**config.mk**
```make
export PLATFORM = asap7
export DESIGN_NAME = spi_master_gen
export DESIGN_NICKNAME = d
export VERILOG_FILES = /design/src/rtl/spi_master_gen.sv
export SDC_FILE = /design/constraint.sdc
export NUM_CORES = 1
export LEC_CHECK = 0
export ABC_AREA = 1
export BUFFER_PORTS_ARGS = -buffer_cell BUFx4_ASAP7_75t_R
export CORE_UTILIZATION = 30
export CORNER = BC
export DETAILED_ROUTE_END_ITERATION = 12
export GPL_TIMING_DRIVEN = 0
export MAX_ROUTING_LAYER = M5
export PLACE_DENSITY = 0.56
export SLEW_MARGIN = 25
export SYNTH_ARGS = -nofsm -noshare
export SYNTH_HDL_FRONTEND = slang
export SYNTH_SLANG_ARGS = --single-unit
```
**constraint.sdc**
```tcl
# times in ps, capacitances in fF
create_clock -name clk -period 200 [get_ports clk]
set_clock_uncertainty 20 [all_clocks]
set_input_delay 10 -clock clk [delete_from_list [all_inputs] [get_ports clk]]
set_output_delay 10 -clock clk [all_outputs]
set_load 5 [all_outputs]
```
**src/rtl/spi_master_gen.sv**
```systemverilog
`timescale 1ns / 1ps
// spi_master_gen - parametrised SPI master, all four modes per transaction.
//
// Parameters
//   DATA_W  : bits per word, shifted MSB first (>= 1)
//   CLK_DIV : SCLK half-period in clk cycles (>= 2)
//   NUM_CS  : number of active-low chip selects (>= 1)
//   CS_W    : width of cs_sel
//
// Ports
//   clk, rst          : system clock, synchronous active-high reset
//   start             : transaction request, taken only while busy = 0
//   cpol, cpha        : SPI mode, latched at accept
//   keep_cs           : leave the chip select asserted after this word
//   cs_sel            : target slave, ignored while a select is being held
//   data_in           : word to transmit, latched at accept
//   miso              : serial data from the slave
//   busy, done        : transfer in progress / one-cycle completion pulse
//   data_out          : received word, updated in the done cycle
//   sclk, mosi, cs_n  : SPI pins
module spi_master_gen #(
  parameter int DATA_W  = 8,
  parameter int CLK_DIV = 4,
  parameter int NUM_CS  = 1,
  parameter int CS_W    = (NUM_CS > 1) ? $clog2(NUM_CS) : 1
) (
  input  logic              clk,
  input  logic              rst,
  input  logic              start,
  input  logic              cpol,
  input  logic              cpha,
  input  logic              keep_cs,
  input  logic [CS_W-1:0]   cs_sel,
  input  logic [DATA_W-1:0] data_in,
  input  logic              miso,
  output logic              busy,
  output logic              done,
  output logic [DATA_W-1:0] data_out,
  output logic              sclk,
  output logic              mosi,
  output logic [NUM_CS-1:0] cs_n
);

  localparam int EDGES  = 2 * DATA_W;
  localparam int DIV_W  = $clog2(CLK_DIV);
  localparam int ECNT_W = $clog2(EDGES + 1);

  typedef enum logic [2:0] {S_IDLE, S_LEAD, S_XFER, S_TRAIL, S_GAP} state_t;

  state_t            state;
  logic [DIV_W-1:0]  div;
  logic [ECNT_W-1:0] ecnt;
  logic              cpha_q;
  logic              keep_q;
  logic              cs_hold;
  logic [CS_W-1:0]   held_sel;
  logic [DATA_W-1:0] tx_sr;
  logic [DATA_W-1:0] rx_sr;

  logic              div_last;
  logic              edge_tick;
  logic [ECNT_W-1:0] edge_nxt;
  logic              last_edge;
  logic              sample_edge;
  logic              shift_edge;
  logic [CS_W-1:0]   acc_sel;

  assign div_last  = (div == DIV_W'(CLK_DIV - 1));
  assign edge_tick = div_last && ((state == S_LEAD) || (state == S_XFER));
  // edge_nxt is the 1-based number of the sclk edge produced on this tick
  assign edge_nxt  = ecnt + ECNT_W'(1);
  assign last_edge = (edge_nxt == ECNT_W'(EDGES));
  // odd edges lead, even edges trail; cpha swaps which one samples
  assign sample_edge = cpha_q ? ~edge_nxt[0] : edge_nxt[0];
  // with cpha=0 the MSB is already on mosi, so the final trailing edge has nothing left to shift
  assign shift_edge  = cpha_q ? edge_nxt[0] : (~edge_nxt[0] & ~last_edge);
  // a held select survives the IDLE state and overrides cs_sel on the next accept
  assign acc_sel = cs_hold ? held_sel : cs_sel;

  always_ff @(posedge clk) begin
    done <= 1'b0;
    if (rst) begin
      state    <= S_IDLE;
      div      <= '0;
      ecnt     <= '0;
      busy     <= 1'b0;
      sclk     <= 1'b0;
      mosi     <= 1'b0;
      cs_n     <= '1;
      data_out <= '0;
      cs_hold  <= 1'b0;
    end else begin
      if (edge_tick) begin
        sclk <= ~sclk;
        ecnt <= edge_nxt;
        if (sample_edge) rx_sr <= (rx_sr << 1) | DATA_W'(miso);
        if (shift_edge) begin
          mosi  <= tx_sr[DATA_W-1];
          tx_sr <= tx_sr << 1;
        end
      end

      case (state)
        S_IDLE: begin
          div <= '0;
          if (start) begin
            state    <= S_LEAD;
            busy     <= 1'b1;
            ecnt     <= '0;
            cpha_q   <= cpha;
            keep_q   <= keep_cs;
            held_sel <= acc_sel;
            cs_n     <= ~(NUM_CS'(1) << acc_sel);
            sclk     <= cpol;
            if (!cpha) begin
              mosi  <= data_in[DATA_W-1];
              tx_sr <= data_in << 1;
            end else begin
              tx_sr <= data_in;
            end
          end
        end

        S_LEAD: begin
          if (div_last) begin
            div   <= '0;
            state <= S_XFER;
          end else begin
            div <= div + DIV_W'(1);
          end
        end

        S_XFER: begin
          if (div_last) begin
            div <= '0;
            if (last_edge) state <= S_TRAIL;
          end else begin
            div <= div + DIV_W'(1);
          end
        end

        S_TRAIL: begin
          if (div_last) begin
            div <= '0;
            if (keep_q) begin
              state    <= S_IDLE;
              busy     <= 1'b0;
              done     <= 1'b1;
              data_out <= rx_sr;
              cs_hold  <= 1'b1;
            end else begin
              state   <= S_GAP;
              cs_n    <= '1;
              cs_hold <= 1'b0;
            end
          end else begin
            div <= div + DIV_W'(1);
          end
        end

        S_GAP: begin
          if (div_last) begin
            div      <= '0;
            state    <= S_IDLE;
            busy     <= 1'b0;
            done     <= 1'b1;
            data_out <= rx_sr;
          end else begin
            div <= div + DIV_W'(1);
          end
        end

        default: begin
          state <= S_IDLE;
          div   <= '0;
        end
      endcase
    end
  end

endmodule

```
# Word-level counts from Yosys, hierarchy flattened
# Index checks and enable logic that the tools add are counted.
# W data, S select, Z words.
[totals]
ff_bits = 43
inputBits = 16
output_inout_bits = 13
word_cells = 99
[op_classes]
n_addsub = 2
eq_ne = 14
shifts = 1
n_mux = 44
bitwise_logic = 8
n_reduce_logical = 15
[ops]
columns = ["cell", "n"]
rows = [
  ["$mux W8", 8],
  ["$mux W1", 21],
  ["$mux W3", 7],
  ["$ne A2 B2 Y1 const B", 8],
  ["$pmux W8 S2", 1],
  ["$mux W5", 3],
  ["$pmux W3 S5", 1],
  ["$or A8 B1 Y8", 1],
  ["$reduce_and A4 Y1", 2],
  ["$eq A3 B2 Y1 const B", 2],
  ["$not A1 Y1", 6],
  ["$reduce_and A3 Y1", 2],
  ["$reduce_and A6 Y1", 1],
  ["$add A5 B1 Y5 const B", 1],
  ["$eq A5 B5 Y1 const B", 1],
  ["$reduce_and A5 Y1", 1],
  ["$pmux W1 S2", 2],
  ["$reduce_bool A2 Y1", 2],
  ["$reduce_or A4 Y1", 1],
  ["$eq A3 B1 Y1 const B", 1],
  ["$eq A3 B3 Y1 const B", 1],
  ["$logic_not A3 Y1", 1],
  ["$pmux W1 S3", 1],
  ["$reduce_bool A3 Y1", 1],
  ["8 further kinds", 8],
]

# Longest topological paths before layout
# Gate-level depths: netlist (run 1).
[logic_depth]
depth_word = 10
depth_mapped = 9

# Worst setup path after synthesis (run 1)
# Ideal clock, no wire load.
[synth_path]
path_kind = "reg2reg"
startpoint = "reg state[0]"
endpoint = "reg busy"
arrival_ps = 171.4
t_required_ps = 168.9
path_slack_ps = -2.5
path_stages_with_launch = 9
period_less_slack_ps = 202.5
path_cell_list = "DFFHQNx1 INVx1 AND3x2 NOR2x1 NOR2x1 NAND2x2 BUFx6f NAND2x1 AOI21x1"
[synth_via]
elab_chain_len = 3
elab_cells_between_ends = 10
cone_classes = "6 x eq/ne; 1 x mux; 3 x reduce/logical"
[synth_rtl]
columns = ["item", "line", "text"]
rows = [
  ["start: declaration", "50", "state_t state;"],
  ["start signal: assignment", "83", "state <= S_IDLE;"],
  ["start signal: assignment", "107", "state <= S_LEAD;"],
  ["start signal: assignment", "127", "state <= S_XFER;"],
  ["$eq A3 B2 Y1, or another cell as far along", "103", "case (state)"],
  ["$ne A2 B2 Y1 (no source line) / $reduce_bool A3 Y1 (equally long branches)", "n/a", ""],
  ["$reduce_and A5 Y1 (no source line)", "n/a", ""],
  ["end signal: assignment", "86", "busy <= 1'b0;"],
  ["end signal: assignment", "108", "busy <= 1'b1;"],
  ["end signal: assignment", "147", "busy <= 1'b0;"],
  ["end: declaration", "36", "output logic busy,"],
]
# Several ways; a longest one is shown, not always the timed one.
# A chain may end at the register's enable or synchronous reset.

# Worst setup path after layout (run 1)
[layout_path]
startpoint = "reg state[1]"
endpoint = "reg rx_sr[1]"
[layout_via]
elab_chain_len = 4
elab_cells_between_ends = 5
cone_classes = "2 x eq/ne; 3 x reduce/logical"
[layout_rtl]
columns = ["item", "line", "text"]
rows = [
  ["$eq A3 B1 Y1 / $eq A3 B2 Y1 (equally long branches)", "69", "assign edge_tick = div_last && ((state == S_LEAD) || (state == S_XFER));"],
  ["$logic_or A1 B1 Y1 *", "69", ""],
  ["$logic_and A1 B1 Y1 *", "69", ""],
  ["$reduce_and A3 Y1 (no source line) *", "n/a", ""],
  ["end signal: assignment", "96", "if (sample_edge) rx_sr <= (rx_sr << 1) | DATA_W'(miso);"],
  ["end: declaration", "58", "logic [DATA_W-1:0] rx_sr;"],
]
# Every way passes the cells marked *; elsewhere a longest branch is shown, timed or not.

==> flow_summary_export.csv, run 1 <==
group,metric,value,unit
worst_setup_path,cp-start-kind,"flip-flop",
worst_setup_path,worstSetupEndpointType,"flip-flop",
route,viasPerCell,5.34,
synthesis,synth_top_area_share,0.355,
clocking,cts_tree,"built",
worst_setup_path,crit_type,"reg2reg",
global_route,grt.m3_usage,0.0960,
placed_design,hpwl,430,um
sta,min_period,201,ps
route,dr.pass1.iters,2,
pwr,p_leak,30.0,nW
floorplanning,io_pins,29,
clocking,numClockSinks,43,
placed_design,io_buffer_count,27,
min_path,hold_class,"in2reg",
finish,fin_area,45.6,sq um
global_route,grt_remaining_overflow,0,
synthesis,synth-simple-area-share,0.332,
sta,tightest_slew,55.6,ps
route,routed_wl,614,um
synthesis,synthTopCellsByArea,"DFFHQNx1, NAND2x1, OAI21x1",
synthesis,post-synth-top-count-cell,"NAND2x1",
route,drc,0,
finish,area_delta_synth_final,29.0,%
synthesis,syn-num-nets,310,
finish,nNetsFinal,391,
synthesis,synth_warnings,1,
run_status,violations,"setup timing",
floorplanning,initial_utilization,0.311,
route,drt_iter0_drc,13,
route,num_vias,2426,
route,ant_nets,0,
clocking,clk_pin_slew,20,ps
synthesis,synth_flop_cell,"DFFHQNx1",
worst_setup_path,worstPathRequired,213,ps
clocking,root_buffer,"BUFx4",
synthesis,yosys-top-cells-count,"NAND2x1, INVx1, DFFHQNx1, OAI21x1, NOR2x1",
sta,slew_headroom,0.826,
global_route,grt_pass1_vias,2430,
clocking,clock_path_buffers,2,
route,drt-wirelength-per-cell,1.35,um
run_status,status,"finished, violations left",
worst_setup_path,critical_path.most_common_cell,"BUFx6f",
clocking,cts_buffers,5,
floorplanning,coreArea,114,sq um
worst_setup_path,cp_cell_sequence,"AND2x4, NOR2x2, INVx3, OR4x1, BUFx6f, BUFx6f, OAI21x1",
worst_setup_path,max_stage_delay,56,ps
synthesis,synth_top_area_cell,"DFFHQNx1",
floorplanning,fp-row-count,39,
global_route,globalRouteTotalUtil,0.0634,
sta,finalHoldViolCount,0,
synthesis,synth_comb_area_leader,"simple AND/OR/NAND/NOR gates",
finish,diodes,0,
synthesis,syn_area,35.3,sq um
synthesis,ys_seq_area_frac,0.355,
synthesis,yosysUniqueCellTypes,29,
sta,grt_setup_unrepaired,"yes",
global_route,grt_pass1_wl,1060,um
finish,drive_gt1_frac,0.354,
floorplanning,fp.dieW,12.9,um
placed_design,place_congestion,0.564,
synthesis,post_synth.cell_area_avg,0.120,sq um
clocking,clk_latency,43,ps
global_route,grt_use_m2,0.111,
pwr,powerDensity,16600,nW/um^2
floorplanning,dieHeight,12.9,um
worst_setup_path,arrival,215,ps
sta,fmax,4.97,GHz
clocking,h-tree-depth,2,
global_route,busiest_layer,"M2",
synthesis,syn_inst,294,
global_route,gr-usage-m4,0.0159,
synthesis,synth-seq-cells,43,
placed_design,dpl_cell_area,40.4,sq um
worst_setup_path,slowest_stage,"DFFHQNx2",
synthesis,synthAdderAreaFrac,0,
worst_setup_path,worst-path-max-fanout,6,
synthesis,synth-async-reset-ratio,0,
worst_setup_path,rrSetupSlack,-1,ps
placed_design,dp_slack,-17.3,ps
floorplanning,die_area,165,sq um
pwr,ir_worst_vdd,0.00596,V
run,cap_violations,0,
sta,final_max_slew_viol_count,0,
sta,worst_slack,-1.38,ps
synthesis,synth-compound-area-share,0.201,
global_route,grt_max_degree,14,
sta,setup_viol,7,
synthesis,synthXorXnorAreaFrac,0.0136,
sta,min_period_over_period,1.01,
## final cells by class
| cell class | count | area (sq um) |
|---|---|---|
| Multi-Input combinational cell | 190 | 19.8 |
| Sequential cell | 43 | 12.6 |
| Inverter | 52 | 2.38 |
| Tap cell | 78 | 2.27 |
| Clock buffer | 6 | 0.583 |
| Clock inverter | 2 | 0.146 |
| Buffer | 10 | 1.22 |
| Fill cell | 588 | 68.1 |
| Timing Repair Buffer | 73 | 6.63 |
## cell families after synthesis
kind of cell,after synthesis
compound gates,65
xor+xnor,3
buf+inv,62
flops,43
simple gates,121
## critical path: cells and delay by family, from the launching register on
family | cells | cell delay (ps)
buffers and inverters | 3 | 40
AND/OR/NAND/NOR | 3 | 64
flip-flops | 1 | 56
AO/OA/AOI/OAI | 1 | 9
## power breakdown
| part | internal [mW] | switching [mW] |
|---|---|---|
| Combinational | 0.0878 | 0.104 |
| Clock | 0.0720 | 0.112 |
| Sequential | 0.358 | 0.0216 |
## placed cells by master, fill, tap and decap left out
cell and n:
INVx3 4, NOR3x1 2, OR4x1 2, NOR3x2 1
AOI21x1 9, AO21x2 1, NOR2x2 3, AND3x1 6
INVx1 47, BUFx6f 9, BUFx3 12, DFFHQNx2 2
AO21x1 15, AND4x1 2, AOI22x1 1, AND2x2 13
XOR2x2 3, AO22x1 1, NOR2x1 30, BUFx12f 1
OAI21x1 33, AND2x4 1, OA211x2 1, OA21x2 4
NAND2x1 49, BUFx4 32, BUFx2 35, DFFHQNx1 41
AND3x4 1, NAND2x2 7, INVx2 3, NAND3x1 5
## metrics by stage
step	cells	TNS, ps	utilization	hold slack [ps]	total power, mW
floorplan	294	-10.6	-	-6.42	0.525
global placement	399	-355	0.355	11.5	0.555
detailed placement	399	-364	0.355	11.8	0.555
CTS	449	-0.137	0.394	0.170	0.756
global route	454	-93.3	0.401	0.290	0.781
finish	454	-4.79	0.401	0.117	0.756
## sequential cells by signal, summed over array words and instances (netlist names)
register  flops
busy          1
cpha_q        1
cs_hold       1
cs_n          1
data_out      8
div           2
done          1
ecnt          5
held_sel      1
keep_q        1
mosi          1
rx_sr         8
sclk          1
state         3
tx_sr         8
## timing repair
item                                    4_1_cts  5_1_grt
hold buffers                                 30        0
gates cloned                                  2        1
hold endpoints to repair                     24        0
setup buffers                                10        4
endpoints found under the setup margin       28       31
pin swaps                                    14       13
resized for setup                            12        7
## final timing paths
check / from / to / cells past startpoint
hold / removal: data_in[2] / tx_sr[2]$_DFFE_PN_ / 7
setup reg to reg: state[1]$_SDFFE_PP0P_ / rx_sr[1]$_DFFE_PP_ / 7
setup / recovery: state[1]$_SDFFE_PP0P_ / rx_sr[1]$_DFFE_PP_ / 7
hold reg to reg: rx_sr[4]$_DFFE_PP_ / rx_sr[5]$_DFFE_PP_ / 1
## layer usage
layer | up-vias | share of wire | wire, um
M5 | 0 | 0.024 | 15
M6 | 0 | 0 | 0
M4 | 17 | 0.047 | 29
M2 | 1286 | 0.45 | 274
M1 | 1072 | - | -
M3 | 51 | 0.48 | 294
M7 | - | 0 | 0
Note: power is estimated with default switching activity, not from simulation.
==> inputs of run 2 (changes only) <==
--- a/config.mk
+++ b/config.mk
@@ -9,6 +9,7 @@
 export BUFFER_PORTS_ARGS = -buffer_cell BUFx4_ASAP7_75t_R
 export CORE_UTILIZATION = 30
 export CORNER = BC
+export CTS_BUF_LIST = BUFx8_ASAP7_75t_R BUFx16f_ASAP7_75t_R
 export DETAILED_ROUTE_END_ITERATION = 12
 export GPL_TIMING_DRIVEN = 0
 export MAX_ROUTING_LAYER = M5
==> run 2 against run 1 <==
Compared with the run above: the run still ends with setup timing unresolved; critical path depth is 2 higher; fmax down 0.12%; routed wire length increased by 0.49%; clock-buffer cell count fell by 1; highest routed layer unchanged.
==> flow_summary_export.csv, run 2 (synthesis gave the netlist of run 1 again) <==
group,metric,value,unit
pwr,p_leak,30.3,nW
worst_setup_path,r2r-start,"state[2]$_SDFFE_PP0P_",
floorplanning,coreArea,114,sq um
worst_setup_path,crit_type,"reg2reg",
worst_setup_path,arrival,217,ps
placed_design,hpwl,430,um
clocking,clk_pin_slew,14,ps
global_route,grt_pass1_wl,1030,um
worst_setup_path,worstRegToRegCells,9,
pwr,total_power,0.808,mW
sta,finalSetupTns,-4.07,ps
finish,diodes,0,
route,viasPerCell,5.41,
sta,tightest_slew,55.2,ps
worst_setup_path,slowest_stage,"DFFHQNx1",
worst_setup_path,rrSetupSlack,-2,ps
worst_setup_path,cp_cell_sequence,"BUFx6f, OAI21x1, NOR2x2, INVx3, OR4x1, BUFx6f, BUFx6f, NAND2x1, OAI21x1",
route,num_vias,2418,
global_route,grt_pass1_vias,2354,
clocking,numClockSinks,43,
sta,min_period_over_period,1.01,
worst_setup_path,cp_num_buf_inv,4,
finish,mostFrequentLayoutCells,"NAND2x1, INVx1, DFFHQNx1",
sta,slew_headroom,0.828,
floorplanning,fp-row-count,39,
clocking,clock_path_buffers,2,
worst_setup_path,worstSetupEndpointType,"flip-flop",
finish,layout_commonest_cell,"NAND2x1",
sta,fmax,4.96,GHz
placed_design,place_congestion,0.564,
sta,final_max_slew_viol_count,0,
pwr,ir_worst_vdd,0.00674,V
worst_setup_path,crit_path_start,"state[2]$_SDFFE_PP0P_",
min_path,hold_depth,4,
floorplanning,io_pins,29,
sta,worst_slack,-1.63,ps
min_path,min_from,"start",
route,drt_iter0_drc,16,
finish,drive_gt1_frac,0.331,
clocking,cts_buffers,5,
sta,min_period,202,ps
sta,grt_setup_unrepaired,"yes",
worst_setup_path,crit_family,"buffers and inverters",
finish,utilization,0.399,
global_route,grt_remaining_overflow,0,
worst_setup_path,max_stage_delay,40,ps
worst_setup_path,cp-start-kind,"flip-flop",
clocking,clk_latency,37,ps
worst_setup_path,worstPathRequired,215,ps
clocking,root_buffer,"BUFx8",
worst_setup_path,worst-path-max-fanout,7,
run_status,violations,"setup timing",
floorplanning,die_area,165,sq um
sta,finalHoldViolCount,0,
sta,whs,0.285,ps
finish,area_delta_synth_final,28.5,%
clocking,cts_tree,"built",
min_path,hold_class,"in2reg",
pwr,powerDensity,17800,nW/um^2
worst_setup_path,critical_path.most_common_cell,"BUFx6f",
min_path,worstHoldEndpoint,"ecnt[0]$_SDFF_PP0_",
route,routed_wl,617,um
placed_design,io_buffer_count,27,
route,ant_nets,0,
clocking,h-tree-depth,2,
route,drt-wirelength-per-cell,1.38,um
run_status,status,"finished, violations left",
route,drc,0,
floorplanning,initial_utilization,0.311,
sta,setup_viol,4,
global_route,globalRouteTotalUtil,0.0609,
finish,nNetsFinal,384,
run,cap_violations,0,
worst_setup_path,reg2reg_to,"rx_sr[2]$_DFFE_PP_",
finish,reg_top3,"data_out x8, rx_sr x8, tx_sr x8",
route,dr.pass1.iters,2,
finish,stdcell_count,447,
floorplanning,dieHeight,12.9,um
floorplanning,fp.dieW,12.9,um
placed_design,dp_cells,399,
global_route,grt_max_degree,14,
-- run 2: cell types whose count changed in the layout (fill, tap and decap cells not counted), sizes merged --
cell and delta:
BUF -8, INV +1
-- run 2: final cells by class --
type                       instances  area (sq um)
fill                             591          68.3
multi-input combinational        190          19.6
sequential                        43          12.6
timing repair buffer              66          6.27
inverter                          52          2.38
tap                               78          2.27
buffer                            10          1.22
clock buffer                       5         0.875
clock inverter                     3         0.190
-- run 2: power breakdown --
| group | leakage, nW | switching (mW) | internal (mW) |
|---|---|---|---|
| clock network | 0.875 | 0.118 | 0.120 |
| registers | 6.96 | 0.0209 | 0.360 |
| logic | 22.5 | 0.103 | 0.0864 |
| total | 30.3 | 0.242 | 0.566 |
-- run 2: per-layer routing --
layer	part of all wire	GRT usage	routed length (um)	vias up
M1	-	-	-	1058
M2	0.45	0.108	276	1280
M3	0.48	0.0914	296	63
M4	0.047	0.0143	29	17
M5	0.023	0.0140	14	0
M6	0	-	0	0
M7	0	-	0	-
-- run 2: how the worst max path moves through the flow --
| stage | end | slack, ps | depth (start not counted) |
|---|---|---|---|
| 2_1_floorplan | busy$_SDFFE_PP0P_ | -3 | 8 |
| 3_3_place_gp | busy$_SDFFE_PP0P_ | -17 | 8 |
| 3_5_place_dp | busy$_SDFFE_PP0P_ | -17 | 8 |
| 4_1_cts | tx_sr[6]$_DFFE_PN_ | 0.3 | 8 |
| 5_1_grt | tx_sr[4]$_DFFE_PN_ | -6 | 8 |
| 6_report | rx_sr[2]$_DFFE_PP_ | -2 | 9 |
-- run 2: what timing repair did --
action                                  CTS  global route
hold endpoints to repair                 16             0
hold buffers                             21             0
endpoints found under the setup margin   28            31
pin swaps                                11            11
gates cloned                              1             2
gates resized for setup                  10             7
setup buffers                             8             8
-- run 2: worst reg2reg max path, stage by stage, from the launching register on --
cell,delay [ps]
DFFHQNx1,40
BUFx6f,16
OAI21x1,20
NOR2x2,18
INVx3,8
OR4x1,26
BUFx6f,17
BUFx6f,15
NAND2x1,10
OAI21x1,9
-- run 2: through the flow --
step	instance area [sq um]	setup WS, ps
final	45.4	-1.63
after global routing	45.4	-5.92
after CTS	44.1	0.277
after detailed placement	40.4	-17.3
after global placement	40.4	-17.0
after floorplan	35.3	-2.52
